[src/rtl/booth_r4_mul_seq.sv]
// Iterative radix-4 Booth multiplier for the MULT/MULTU path.
// It retires DIGITS_PER_CYCLE Booth digits per clock and uses valid/ready handshakes on both sides.
module booth_r4_mul_seq #(
   parameter int WIDTH            = 32,
   parameter int DIGITS_PER_CYCLE = 1
) (
   input  logic               clk,
   input  logic               rst_n,
   input  logic               in_valid,
   output logic               in_ready,
   input  logic               in_signed,
   input  logic [WIDTH-1:0]   multiplicand,
   input  logic [WIDTH-1:0]   multiplier,
   input  logic               flush,
   output logic               out_valid,
   input  logic               out_ready,
   output logic [2*WIDTH-1:0] product,
   output logic               busy
);

   localparam int N_DIG = WIDTH / 2 + 1;
   localparam int C_CYC = (N_DIG + DIGITS_PER_CYCLE - 1) / DIGITS_PER_CYCLE;
   localparam int AW    = 2 * WIDTH + 2;
   localparam int BQW   = 2 * C_CYC * DIGITS_PER_CYCLE + 1;
   localparam int CW    = $clog2(C_CYC + 1);
   localparam int SH    = 2 * DIGITS_PER_CYCLE;
   localparam logic [CW-1:0] C_LAST = CW'(C_CYC);

   typedef enum logic [1:0] {
      S_IDLE = 2'd0,
      S_CALC = 2'd1,
      S_DONE = 2'd2
   } state_t;

   state_t               state_r;
   logic [AW-1:0]        am_r;
   logic [BQW-1:0]       bq_r;
   logic [AW-1:0]        acc_r;
   logic [CW-1:0]        count_r;
   logic [2*WIDTH-1:0]   product_r;
   logic                 out_valid_r;
   logic                 in_ready_r;
   logic                 busy_r;
   logic [AW-1:0]        acc_next_s;
   logic [AW:0]          term_s;
   logic [AW-1:0]        a_ext_s;
   logic [BQW-1:0]       b_ext_s;

   // Returns {carry_in, term}: the term is the one's complement when the digit is negative.
   function automatic logic [AW:0] booth_term(input logic [2:0] sel, input logic [AW-1:0] a);
      logic [AW-1:0] mag;
      logic          neg;
      case (sel)
         3'b001, 3'b010: begin mag = a;                neg = 1'b0; end
         3'b011:         begin mag = a << 1;           neg = 1'b0; end
         3'b100:         begin mag = a << 1;           neg = 1'b1; end
         3'b101, 3'b110: begin mag = a;                neg = 1'b1; end
         default:        begin mag = {AW{1'b0}};       neg = 1'b0; end
      endcase
      return {neg, (neg ? ~mag : mag)};
   endfunction

   // Extends the operands straight to their working widths; bq carries an implicit B[-1]=0 at bit 0.
   always_comb begin
      a_ext_s = {{(AW - WIDTH){in_signed & multiplicand[WIDTH-1]}}, multiplicand};
      b_ext_s = {{(BQW - 1 - WIDTH){in_signed & multiplier[WIDTH-1]}}, multiplier, 1'b0};
   end

   // Accumulates the terms of this cycle's digit window; sign-filled digits past N-1 decode to 0.
   always_comb begin
      acc_next_s = acc_r;
      term_s     = {(AW + 1){1'b0}};
      for (int j = 0; j < DIGITS_PER_CYCLE; j++) begin
         term_s     = booth_term(bq_r[2*j +: 3], am_r << (2 * j));
         acc_next_s = acc_next_s + term_s[AW-1:0] + {{(AW - 1){1'b0}}, term_s[AW]};
      end
   end

   // Control FSM and datapath registers.
   always_ff @(posedge clk or negedge rst_n) begin
      if (!rst_n) begin
         state_r     <= S_IDLE;
         am_r        <= {AW{1'b0}};
         bq_r        <= {BQW{1'b0}};
         acc_r       <= {AW{1'b0}};
         count_r     <= {CW{1'b0}};
         product_r   <= {(2 * WIDTH){1'b0}};
         out_valid_r <= 1'b0;
         in_ready_r  <= 1'b1;
         busy_r      <= 1'b0;
      end else begin
         case (state_r)
            S_IDLE: begin
               if (!flush && in_valid) begin
                  am_r       <= a_ext_s;
                  bq_r       <= b_ext_s;
                  acc_r      <= {AW{1'b0}};
                  count_r    <= {CW{1'b0}};
                  state_r    <= S_CALC;
                  in_ready_r <= 1'b0;
                  busy_r     <= 1'b1;
               end
            end
            S_CALC: begin
               if (flush) begin
                  state_r    <= S_IDLE;
                  in_ready_r <= 1'b1;
                  busy_r     <= 1'b0;
               end else if (count_r == C_LAST) begin
                  product_r   <= acc_r[2*WIDTH-1:0];
                  out_valid_r <= 1'b1;
                  state_r     <= S_DONE;
               end else begin
                  acc_r   <= acc_next_s;
                  am_r    <= am_r << SH;
                  bq_r    <= $unsigned($signed(bq_r) >>> SH);
                  count_r <= count_r + CW'(1);
               end
            end
            S_DONE: begin
               // The product register is kept on exit; only its valid flag drops.
               if (flush || out_ready) begin
                  out_valid_r <= 1'b0;
                  state_r     <= S_IDLE;
                  in_ready_r  <= 1'b1;
                  busy_r      <= 1'b0;
               end
            end
            default: begin
               state_r     <= S_IDLE;
               out_valid_r <= 1'b0;
               in_ready_r  <= 1'b1;
               busy_r      <= 1'b0;
            end
         endcase
      end
   end

   assign in_ready  = in_ready_r;
   assign out_valid = out_valid_r;
   assign product   = product_r;
   assign busy      = busy_r;

endmodule
[config.mk]
export PLATFORM = ihp-sg13g2
export DESIGN_NAME = booth_r4_mul_seq
export DESIGN_NICKNAME = d
export VERILOG_FILES = /design/src/rtl/booth_r4_mul_seq.sv
export SDC_FILE = /design/constraint.sdc
export NUM_CORES = 1
export LEC_CHECK = 0
export ABC_AREA = 1
export BUFFER_PORTS_ARGS = -buffer_cell sg13g2_buf_2
export CAP_MARGIN = 0
export CELL_PAD_IN_SITES_DETAIL_PLACEMENT = 1
export CELL_PAD_IN_SITES_GLOBAL_PLACEMENT = 2
export CORE_MARGIN = 20
export CORE_UTILIZATION = 41
export CTS_CLUSTER_SIZE = 6
export DETAILED_ROUTE_END_ITERATION = 8
export PLACE_DENSITY = 0.86
export RECOVER_POWER = 100
export SLEW_MARGIN = 40
export SYNTH_ARGS = -nofsm -noshare
export SYNTH_HDL_FRONTEND = slang
export SYNTH_SLANG_ARGS = --single-unit
[constraint.sdc]
create_clock -name clk -period 9.05 [get_ports clk]
set_input_delay 0.4525 -clock clk [delete_from_list [all_inputs] [get_ports clk]]
set_output_delay 0.4525 -clock clk [all_outputs]
set_load 0.05 [all_outputs]
==> results of run 1 <==
[cells in the mapped netlist, types with 2 or more instances]
master	instances	area [µm²]
a21o_1	10	127.0
a21oi_1	145	1315
a221oi_1	8	116.1
a22oi_1	77	835.3
and2_1	19	172.4
buf_1	81	587.9
buf_16	3	136.1
buf_2	4	36.29
buf_4	3	43.55
buf_8	2	47.17
dfrbpq_1	237	11610
inv_1	309	1682
inv_2	6	43.55
inv_4	3	32.66
nand2_1	232	1684
nand2_2	85	925.3
nand2b_1	24	217.7
nand2b_2	4	58.06
nand3_1	48	435.5
nand3b_1	9	114.3
nor2_1	219	1589
nor2_2	2	21.77
nor2b_1	10	90.72
nor2b_2	2	25.40
nor3_1	14	127.0
o21ai_1	320	2903
xnor2_1	65	943.5
[final timing paths]
| kind | cells past startpoint | to | from | slack (ps) |
|---|---|---|---|---|
| max | 54 | acc_r[63]$_DFFE_PN0P_ | bq_r[1]$_DFFE_PN0P_ | 4470 |
| min | 2 | product[48]$_DFFE_PN0P_ | product[48]$_DFFE_PN0P_ | 280 |
| max reg2reg | 54 | acc_r[63]$_DFFE_PN0P_ | bq_r[1]$_DFFE_PN0P_ | 4470 |
| min reg2reg | 2 | product[48]$_DFFE_PN0P_ | product[48]$_DFFE_PN0P_ | 280 |
| max in group asynchronous | 7 | product[18]$_DFFE_PN0P_ | rst_n | 7000 |
| min in group asynchronous | 1 | acc_r[60]$_DFFE_PN0P_ | rst_n | 450 |
[power groups by stage]
stage,combinational [W],sequential (W),clock [W]
after floorplan,0.00110,0.00182,0
final,0.00138,0.00184,0.00107
after global routing,0.00157,0.00186,0.00111
after global placement,0.00136,0.00184,0
after CTS,0.00142,0.00184,0.00107
after detailed placement,0.00141,0.00185,0
[worst min-delay path: cells and delay by family, from the launching register on]
family	cells	cell delay [ps]
compound gates	1	40
flops	1	170
simple gates	1	40
[state kept, by name, summed over array words and instances, names as in the netlist]
name	cells
product	64
state_r	2
busy	1
count_r	5
in_ready	1
am_r	64
acc_r	64
out_valid	1
bq_r	35
[metal layers]
metal,GRT usage,part of all wire
Metal2,0.2111,0.54
Metal5,0,0
Metal3,0.1421,0.45
Metal4,0,0.014
[area by class of cell]
cell class                      count  area, µm²  share of cell area
Multi-Input combinational cell   1298      11580              0.3956
Sequential cell                   237      11610              0.3967
Inverter                          319       1764             0.06026
Clock buffer                       50       2050             0.07005
Timing Repair Buffer              295       2264             0.07737
[per-stage QoR]
| step | utilization | setup WS [ps] | hold slack [ps] | cell area, µm² |
|---|---|---|---|---|
| CTS | 0.4788 | 5239 | 288.1 | 29590 |
| finish | 0.4736 | 4469 | 282.7 | 29270 |
| global route | 0.4736 | 3859 | 296.0 | 29270 |
| detailed placement | 0.4457 | 5248 | 280.3 | 27540 |
| floorplan | - | 5990 | 278.2 | 26000 |
| global placement | 0.4457 | 5356 | 276.1 | 27540 |
[kinds of logic (layout without fill, tap and decap cells)]
group           after synthesis  after routing
flops                       237            237
compound gates              561            561
simple gates                671            671
buf+inv                     412            664
xor+xnor                     66             66
==> summary.md, run 1 <==
| Metric | Value |
|---|---|
| Status | `complete, no violations` |
| Post-DRT Antenna Nets | `0` |
| XOR/XNOR Fraction of Synth Area | `0.03684` |
| Vias in the first global route | `14,050` |
| Clk Latency, worst-skew pair | `310 ps` |
| Combinational share of power | `0.322` |
| Largest family of logic cells by synthesized area | `simple AND/OR/NAND/NOR gates` |
| Fillcell total | `4,513` |
| Max stage delay on crit path | `200 ps` |
| Clock sinks | `237` |
| DRC | `0` |
| Metal3 WL | `25,500 µm` |
| Mapped Area | `26,000 µm²` |
| Max-fanout violation count | `0` |
| Via count | `13,100` |
| DRT Metal2 WL | `30,510 µm` |
| First-pass GRT wire length | `89,830 µm` |
| Internal power | `0.002925 W` |
| Mapped Avg Cell Area | `13.36 µm²` |
| CP required | `9230 ps` |
| Setup crit start kind | `flop` |
| # IOs | `137` |
| Post-synthesis mux area share | `0` |
| Well Taps | `0` |
| Worst EP arrival | `4760 ps` |
| Max Cap Viol | `0` |
| Seq/Total Area, Yosys | `0.4465` |
| Synth Instances | `1,947` |
| Fmax | `0.2183 GHz` |
| Crit-path max FO | `6` |
| Synth-to-Final Area Change | `12.55%` |
| Total grt overflow | `0` |
| Antenna violations before repair | `0` |
| GP Congestion | `0.5237` |
| Number of setup buffers added after CTS | `0` |
| Setup_tns | `0 ps` |
| CTS tree | `done` |
| CTS H-tree depth | `3` |
| Hold buffer count at CTS | `0` |
| Clk pwr share | `0.249` |
| Slew margin rel. | `0.8673` |
| Initial Util | `0.4208` |
| Clock Pin Slew Worst Setup and Hold Paths | `20 ps` |
| Die W | `291.8 µm` |
| Final Cycle Share | `0.5062` |
| First-pass DRT Iterations | `4` |
| Num CTS Buffers | `49` |
| Post-detail-place hpwl | `45,350 µm` |
| Simple-gate area share of the yosys netlist | `0.2113` |
| Final net count | `2,270` |
| Die height | `291.8 µm` |
| Clk_skew | `10.29 ps` |
| Worst Setup Path Type | `flop to flop` |
| I/O Buffers | `136` |
| Leakage | `1960 nW` |
| Most frequent CP cell | `nand2_1` |
| Routed wire length | `56,790 µm` |
| CP endpoint kind | `flop` |
| Slew Limit Fails | `0` |
| Via density | `5.959` |
| Seq pwr share | `0.429` |
| Shortest period the worst path allows | `4581 ps` |
| Fin cells | `2,199` |
| Most frequent cells in the layout | `320 x o21ai_1, 312 x inv_1, 281 x nand2_1` |
| Ys flop type | `dfrbpq_1` |
| Worst-Margin Slew | `332.8 ps` |
| Commonest non-fill, non-tap cell in the layout | `o21ai_1` |
| Clock root buffer | `buf_8` |
| RSZ-0062 raised after global routing | `false` |
| Die footprint | `85,170 µm²` |
| Buf/Inv on CP | `2` |
| Antenna Cells | `0` |
| Final Hold Fails | `0` |
| Setup Viol. Count Final | `0` |
| Syn Nets | `2,017` |
| Total Power | `0.004286 W` |
| VDD IR max | `4.642 mV` |
| Largest net degree at the start of global routing | `9` |
| DP Cell Count | `2,149` |
| Initial DRC Count | `465` |
| Row count | `65` |
| Yosys warnings | `1` |
| Max Root-Sink Buffers | `3` |
| Core Region | `61,800 µm²` |
| GR Util All Layers | `0.08655` |
| Critical path's slowest cell | `dfrbpq_1` |
| Net Switching | `0.001359 W` |
| Yosys reg bits | `237` |
| Worst Hold Class | `flop to flop` |
| Fraction of layout cells with a size suffix above 1 | `0.07640` |
| Cell family with the largest share of critical-path delay | `simple AND/OR/NAND/NOR gates` |
| Switching share of power | `0.3171` |
| Post-DR wirelength/cell | `25.83 µm` |
| WL Metal4 | `785 µm` |
| Compound-Gate Fraction of Synth Area | `0.2043` |
| Synth unique cells | `33` |
| P per Cell Area | `146.5 nW/µm²` |
| CTS resizes | `0` |
(Power assumes the default switching activity.)
==> run 2, diff against run 1 <==
CORE_UTILIZATION = 34   (was 41)
PLACE_DENSITY = 0.76   (was 0.86)
clock period = 4 ns   (was 9.05 ns; I/O delays follow)
==> run 2 against run 1 <==
Net effect: combinational power up 130%; power increased by 130%; sequential share of layout area down 0.36 points; worst setup slack got worse by 4100 ps; first-iteration DRC count is 3.0% lower; critical path depth is 10 lower; highest routed layer unchanged.
==> summary.md, run 2 (synthesis results as in run 1) <==
| Metric | Value |
|---|---|
| Status | `complete, no violations (unchanged)` |
| Fraction of layout cells with a size suffix above 1 | `0.1014 (was 0.07640)` |
| Most frequent CP cell | `nand2_2 (was nand2_1)` |
| GP Congestion | `0.5069 (was 0.5237)` |
| CP startpoint | `bq_r[0]$_DFFE_PN0P_ (was bq_r[1]$_DFFE_PN0P_)` |
| I/O Buffers | `136 (unchanged)` |
| Die footprint | `100,200 µm² (was 85,170 µm²)` |
| Total grt overflow | `0 (unchanged)` |
| Critical path's slowest cell | `dfrbpq_1 (unchanged)` |
| Commonest non-fill, non-tap cell in the layout | `o21ai_1 (unchanged)` |
| Most frequent cells in the layout | `320 x o21ai_1, 310 x inv_1, 236 x dfrbpq_1 (was 320 x o21ai_1, 312 x inv_1, 281 x nand2_1)` |
| Critical path capture point | `acc_r[62]$_DFFE_PN0P_ (was acc_r[63]$_DFFE_PN0P_)` |
| Fmax | `0.2778 GHz (was 0.2183 GHz)` |
| Total Power | `0.009784 W (was 0.004286 W)` |
| Max Cap Viol | `0 (unchanged)` |
| Max stage delay on crit path | `210 ps (was 200 ps)` |
| Slew Limit Fails | `0 (unchanged)` |
| RR Startpoint | `bq_r[0]$_DFFE_PN0P_ (was bq_r[1]$_DFFE_PN0P_)` |
| Setup crit start kind | `flop (unchanged)` |
| Die height | `316.6 µm (was 291.8 µm)` |
| Worst-Margin Slew | `458.2 ps (was 332.8 ps)` |
| Place WS | `281.6 ps (was 5248 ps)` |
| Synth-to-Final Area Change | `13.61% (was 12.55%)` |
| CTS H-tree depth | `3 (unchanged)` |
| Initial DRC Count | `451 (was 465)` |
| R2r setup slk | `400 ps (was 4470 ps)` |
| Setup_tns | `0 ps (unchanged)` |
| Largest net degree at the start of global routing | `9 (unchanged)` |
| Worst Hold Class | `primary input to flop (was flop to flop)` |
| Antenna Cells | `0 (unchanged)` |
| CP endpoint kind | `flop (unchanged)` |
| Cell family with the largest share of critical-path delay | `simple AND/OR/NAND/NOR gates (unchanged)` |
| First-pass GRT wire length | `90,680 µm (was 89,830 µm)` |
| Routed wire length | `58,040 µm (was 56,790 µm)` |
| Critical Path Stages | `44 (was 54)` |
| Clock sinks | `237 (unchanged)` |
| Die W | `316.6 µm (was 291.8 µm)` |
| P per Cell Area | `331.2 nW/µm² (was 146.5 nW/µm²)` |
| GR Util All Layers | `0.07548 (was 0.08655)` |
| Fin cells | `2,209 (was 2,199)` |
| Final Hold Fails | `0 (unchanged)` |
| Clock root buffer | `buf_8 (unchanged)` |
| Clock Pin Slew Worst Setup and Hold Paths | `20 ps (about the same)` |
| Worst EP arrival | `3800 ps (was 4760 ps)` |
| DRC | `0 (unchanged)` |
| Row count | `72 (was 65)` |
| VDD IR max | `7.411 mV (was 4.642 mV)` |
| Well Taps | `0 (unchanged)` |
| Antenna violations before repair | `0 (unchanged)` |
| Hold slack | `60.25 ps (was 282.7 ps)` |
| Post-detail-place hpwl | `46,270 µm (was 45,350 µm)` |
| Via count | `13,000 (was 13,100)` |
| Leakage | `2787 nW (was 1960 nW)` |
| Post-DR wirelength/cell | `26.27 µm (was 25.83 µm)` |
| DP Cell Count | `2,154 (was 2,149)` |
| Worst r2r path cells | `44 (was 54)` |
| Worst Setup Path Type | `flop to flop (unchanged)` |
| Setup ws final | `400.5 ps (was 4469 ps)` |
| Clk_skew | `10.15 ps (was 10.29 ps)` |
| FF-to-FF End | `acc_r[62]$_DFFE_PN0P_ (was acc_r[63]$_DFFE_PN0P_)` |
| Final net count | `2,280 (was 2,270)` |
| Num CTS Buffers | `49 (unchanged)` |
| Via density | `5.885 (was 5.959)` |
| Setup Viol. Count Final | `0 (unchanged)` |
| # IOs | `137 (unchanged)` |
| RSZ-0062 raised after global routing | `false (unchanged)` |
| Crit-path max FO | `7 (was 6)` |
| CTS tree | `done (unchanged)` |
| Post-DRT Antenna Nets | `0 (unchanged)` |
| Slew margin rel. | `0.8173 (was 0.8673)` |
| Buf/Inv on CP | `4 (was 2)` |
| Clk Latency, worst-skew pair | `320 ps (was 310 ps)` |
| CP required | `4200 ps (was 9230 ps)` |
| Max-fanout violation count | `0 (unchanged)` |
| Fillcell total | `5,526 (was 4,513)` |
| Vias in the first global route | `13,970 (was 14,050)` |
| First-pass DRT Iterations | `4 (unchanged)` |
| Initial Util | `0.3462 (was 0.4208)` |
| Core Region | `75,120 µm² (was 61,800 µm²)` |
| Final Cycle Share | `0.8999 (was 0.5062)` |
| Shortest period the worst path allows | `3600 ps (was 4581 ps)` |
| Max Root-Sink Buffers | `3 (unchanged)` |
run 2: cell count changes in the layout (fill, tap and decap cells not counted), moves of 2 or more:
cell	before	now
nand2_1	281	233
nand2_2	36	84
buf_1	227	233
buf_2	68	71
inv_1	312	310
run 2: worst min-delay path by stage:
stage	start	to	slack (ps)	cells after the start
6_report	multiplicand[0]	am_r[0]$_DFFE_PN0P_	60	3
5_1_grt	multiplicand[0]	am_r[0]$_DFFE_PN0P_	20	3
3_5_place_dp	product[37]$_DFFE_PN0P_	product[37]$_DFFE_PN0P_	280	2
2_1_floorplan	bq_r[4]$_DFFE_PN0P_	bq_r[4]$_DFFE_PN0P_	280	2
3_3_place_gp	product[35]$_DFFE_PN0P_	product[35]$_DFFE_PN0P_	280	2
4_1_cts	multiplicand[1]	am_r[1]$_DFFE_PN0P_	20	3
run 2: routing by layer:
| layer | up-vias | global-route usage | wire [µm] |
|---|---|---|---|
| Metal1 | 6996 | - | - |
| Metal2 | 5930 | 0.1793 | 31050 |
| Metal3 | 75 | 0.1274 | 26450 |
| Metal4 | 0 | 0 | 538 |
| Metal5 | - | 0 | 0 |
run 2: timing repair:
action                                  in CTS  in global routing
endpoints found under the setup margin       0                  8
hold buffers                                 0                  1
hold endpoints to repair                     0                  1
resized for setup                            0                  4
setup buffers                                0                  4
run 2: area by class of cell:
type	count	area, µm²	area share
clock buffers	50	2050	0.06940
inverters	319	1771	0.05994
multi-input cells	1298	11760	0.3980
flip-flops and latches	237	11610	0.3930
repair buffers	305	2351	0.07959
run 2: report_power, final:
part	internal (W)	switching, W	total (W)
Sequential	0.00396	0.000206	0.00416
Clock	0.00163	0.000801	0.00243
Combinational	0.00108	0.00211	0.00319
run 2: per-stage QoR:
stage | utilization | instance area, µm²
finish | 0.3933 | 29540
detailed placement | 0.3672 | 27580
global route | 0.3933 | 29540
global placement | 0.3672 | 27580
CTS | 0.3945 | 29630
floorplan | - | 26000
run 2: tightest hold or removal path, stage by stage:
cell and delay (ps):
buf_2 60, nand2_1 40, o21ai_1 40
==> run 3, diff against run 2 <==
ABC_AREA = not set   (was 1)
CORE_UTILIZATION = 36   (was 34)
PLACE_DENSITY = 0.78   (was 0.76)
SLEW_MARGIN = not set   (was 40)
==> run 3 against run 2 <==
Net effect: via count up 17%; count of clock-buffer cells in the layout did not move; area after synthesis increased by 18%; first-iteration DRC count rose by 21%; critical path type unchanged; synthesized cell count increased by 16%; register-to-register slack barely moved; combinational power rose by 3%; power grew 4.8%; worst setup slack got worse by 11 ps; clock skew shrank 4.7 ps; final cell count is 6.8% higher.
==> summary.md, run 3 <==
| Metric | Value |
|---|---|
| Status | `complete, no violations (unchanged)` |
| CP required | `4140 ps (was 4200 ps)` |
| GR Util All Layers | `0.08195 (was 0.07548)` |
| Clock root buffer | `buf_16 (was buf_8)` |
| Fin cells | `2,359 (was 2,209)` |
| CTS resizes | `0 (unchanged)` |
| P per Cell Area | `312.0 nW/µm² (was 331.2 nW/µm²)` |
| Final Hold Fails | `0 (unchanged)` |
| First-pass DRT Iterations | `5 (was 4)` |
| Seq/Total Area, Yosys | `0.3784 (was 0.4465)` |
| Fmax | `0.2770 GHz (was 0.2778 GHz)` |
| Share of the synthesized area in the top cell type | `0.3784 (was 0.4465)` |
| CTS H-tree depth | `3 (unchanged)` |
| CP Cell Sequence | `buf_2 -> buf_1 -> buf_1 -> buf_2 -> a21oi_1 -> o21ai_1 -> xnor2_1 -> nor4_2 -> nand4_1 -> a21oi_1 -> a221oi_1 -> o21ai_1 -> buf_1 -> o21ai_1 -> a21oi_2 -> o21ai_1 -> nor4_1 -> nand2_1 -> nand4_1 -> and2_1 -> a21oi_1 -> o21ai_1` |
| DRC | `0 (unchanged)` |
| Largest net degree at the start of global routing | `9 (unchanged)` |
| Row count | `76 (was 72)` |
| Via count | `15,230 (was 13,000)` |
| Max stage delay on crit path | `330 ps (was 210 ps)` |
| Max Cap Viol | `0 (unchanged)` |
| Crit-path max FO | `8 (was 7)` |
| Synth-to-Final Area Change | `7.113% (was 13.61%)` |
| Synth Instances | `2,253 (was 1,947)` |
| Total Power | `0.01025 W (was 0.009784 W)` |
| I/O Buffers | `136 (unchanged)` |
| Max Root-Sink Buffers | `3 (unchanged)` |
| Synth area leaders | `dfrbpq_1 38%, o21ai_1 9.6%, nand2_1 6.8%, buf_1 5.3%, a21oi_1 5.2% (was dfrbpq_1 45%, o21ai_1 11%, nand2_1 6.5%, inv_1 6.5%, nor2_1 6.1%)` |
| Commonest cells post-synth | `324 x o21ai_1, 287 x nand2_1, 237 x dfrbpq_1 (was 320 x o21ai_1, 309 x inv_1, 237 x dfrbpq_1)` |
| Critical path's slowest cell | `o21ai_1 (was dfrbpq_1)` |
| Fraction of layout cells with a size suffix above 1 | `0.05638 (was 0.1014)` |
| Area leader, netlist | `dfrbpq_1 (unchanged)` |
| Worst Hold Class | `primary input to flop (unchanged)` |
| Core Util, Final | `0.3927 (was 0.3933)` |
| Slew margin rel. | `0.6580 (was 0.8173)` |
| RSZ-0062 raised after global routing | `false (unchanged)` |
| Post-DRT Antenna Nets | `0 (unchanged)` |
| Commonest non-fill, non-tap cell in the layout | `o21ai_1 (unchanged)` |
| Synth unique cells | `36 (was 33)` |
| Most frequent cells in the layout | `324 x o21ai_1, 288 x nand2_1, 273 x buf_1 (was 320 x o21ai_1, 310 x inv_1, 236 x dfrbpq_1)` |
| Hold slack | `117.0 ps (was 60.25 ps)` |
| Routed wire length | `70,090 µm (was 58,040 µm)` |
| Syn Nets | `2,323 (was 2,017)` |
| Buf/Inv on CP | `5 (was 4)` |
| Total grt overflow | `0 (unchanged)` |
| Slew Limit Fails | `0 (unchanged)` |
| Initial DRC Count | `545 (was 451)` |
| Worst-Margin Slew | `857.5 ps (was 458.2 ps)` |
| Die height | `332.0 µm (was 316.6 µm)` |
| VDD IR max | `4.507 mV (was 7.411 mV)` |
| Via density | `6.455 (was 5.885)` |
| Most frequent CP cell | `o21ai_1 (was nand2_2)` |
| Die footprint | `110,200 µm² (was 100,200 µm²)` |
| Shortest period the worst path allows | `3611 ps (was 3600 ps)` |
| Vias in the first global route | `16,270 (was 13,970)` |
| WL Metal4 | `846 µm (was 538 µm)` |
| Setup crit start kind | `flop (unchanged)` |
| Clk_skew | `5.471 ps (was 10.15 ps)` |
| Mapped Area | `30,690 µm² (was 26,000 µm²)` |
| Leakage | `3117 nW (was 2787 nW)` |
| Clock Pin Slew Worst Setup and Hold Paths | `20 ps (about the same)` |
| Mapped Avg Cell Area | `13.62 µm² (was 13.36 µm²)` |
| Die W | `332.0 µm (was 316.6 µm)` |
| Ys flop type | `dfrbpq_1 (unchanged)` |
| Final net count | `2,430 (was 2,280)` |
| CP endpoint kind | `flop (unchanged)` |
| Well Taps | `0 (unchanged)` |
| Max-fanout violation count | `0 (unchanged)` |
| # IOs | `137 (unchanged)` |
| DRT Metal2 WL | `34,580 µm (was 31,050 µm)` |
| CTS tree | `done (unchanged)` |
| Initial Util | `0.3666 (was 0.3462)` |
| Post-DR wirelength/cell | `29.71 µm (was 26.27 µm)` |
| Antenna violations before repair | `0 (unchanged)` |
| Hold buffer count at CTS | `0 (unchanged)` |
| Worst Setup Path Type | `flop to flop (unchanged)` |
| DP Cell Count | `2,306 (was 2,154)` |
| Core Region | `83,700 µm² (was 75,120 µm²)` |
| Antenna Cells | `0 (unchanged)` |
| Highest routed layer | `Metal4 (unchanged)` |
| Yosys reg bits | `237 (unchanged)` |
| First-pass GRT wire length | `109,500 µm (was 90,680 µm)` |
| Number of setup buffers added after CTS | `0 (unchanged)` |
| Worst EP arrival | `3760 ps (was 3800 ps)` |
| Num CTS Buffers | `49 (unchanged)` |
| Fillcell total | `6,096 (was 5,526)` |
| Setup Viol. Count Final | `0 (unchanged)` |
| Yosys warnings | `1 (unchanged)` |
| Cell family with the largest share of critical-path delay | `compound AO/OA/AOI/OAI gates (was simple AND/OR/NAND/NOR gates)` |
| Metal3 WL | `34,660 µm (was 26,450 µm)` |
| Post-detail-place hpwl | `56,800 µm (was 46,270 µm)` |
| Clk Latency, worst-skew pair | `270 ps (was 320 ps)` |
| Clock sinks | `237 (unchanged)` |
| Final Cycle Share | `0.9027 (was 0.8999)` |
| Setup_tns | `0 ps (unchanged)` |
| Top-count cell post-synth | `o21ai_1 (unchanged)` |
| GP Congestion | `0.5258 (was 0.5069)` |
## run 3: changes by cell type after synthesis, moves of 63 or more
| cell | before | now |
|---|---|---|
| nor2b_1 | 10 | 76 |
| and2_1 | 19 | 82 |
| inv_1 | 309 | 110 |
| nand2_2 | 85 | 3 |
| nor2_1 | 219 | 120 |
| buf_1 | 81 | 224 |
## run 3: tightest hold or removal path, cell delays in order
cell	delay (ps)
buf_2	60
a22oi_1	60
inv_1	30
## run 3: through the flow
stage / setup WS (ps) / instance area [µm²]
after floorplan: 1271 / 30690
after detailed placement: 280.3 / 30740
after global placement: 500.9 / 30740
after global routing: 2.927 / 32870
after CTS: 273.5 / 32990
final: 389.3 / 32870
## run 3: final cells by class
cell class                      instances  area (µm²)  share of cell area
Sequential cell                       237       11610              0.3532
Multi-Input combinational cell       1617       15780              0.4801
Inverter                              111       606.0             0.01844
Timing Repair Buffer                  344        2625             0.07987
Clock buffer                           50        2246             0.06834
## run 3: kinds of logic (layout without fill, tap and decap cells)
group	count (synthesis)	count (layout)	share of synthesized area
XOR/XNOR	128	128	0.06055
AND/OR/NAND/NOR	803	803	0.2265
flip-flops	237	237	0.3784
buffers and inverters	399	505	0.1070
AO/OA/AOI/OAI	657	657	0.2105
multiplexers	29	29	0.01715
## run 3: power by group
| group | switching [W] | total [W] | internal [W] |
|---|---|---|---|
| sequential | 0.000406 | 0.00437 | 0.00397 |
| combinational | 0.00205 | 0.00327 | 0.00121 |
| clock | 0.000816 | 0.00262 | 0.00180 |
## run 3: path summary, 6_finish.rpt
check                                          endpoint               startpoint  slack (ps)  depth (start not counted)
worst min register to register  product[48]$_DFFE_PN0P_  product[48]$_DFFE_PN0P_         280                          2
min in group asynchronous          acc_r[5]$_DFFE_PN0P_                    rst_n         300                          1
worst max register to register    acc_r[51]$_DFFE_PN0P_      bq_r[2]$_DFFE_PN0P_         390                         22
worst min-delay path                am_r[1]$_DFFE_PN0P_          multiplicand[1]         120                          3
worst max-delay path              acc_r[51]$_DFFE_PN0P_      bq_r[2]$_DFFE_PN0P_         390                         22
max in group asynchronous       product[29]$_DFFE_PN0P_                    rst_n        2620                          5
## run 3: routing by layer
layer / vias to the layer above / global-route usage
Metal3: 152 / 0.1468
Metal5: - / 0
Metal1: 7967 / -
Metal4: 0 / 0.0001916
Metal2: 7109 / 0.1839
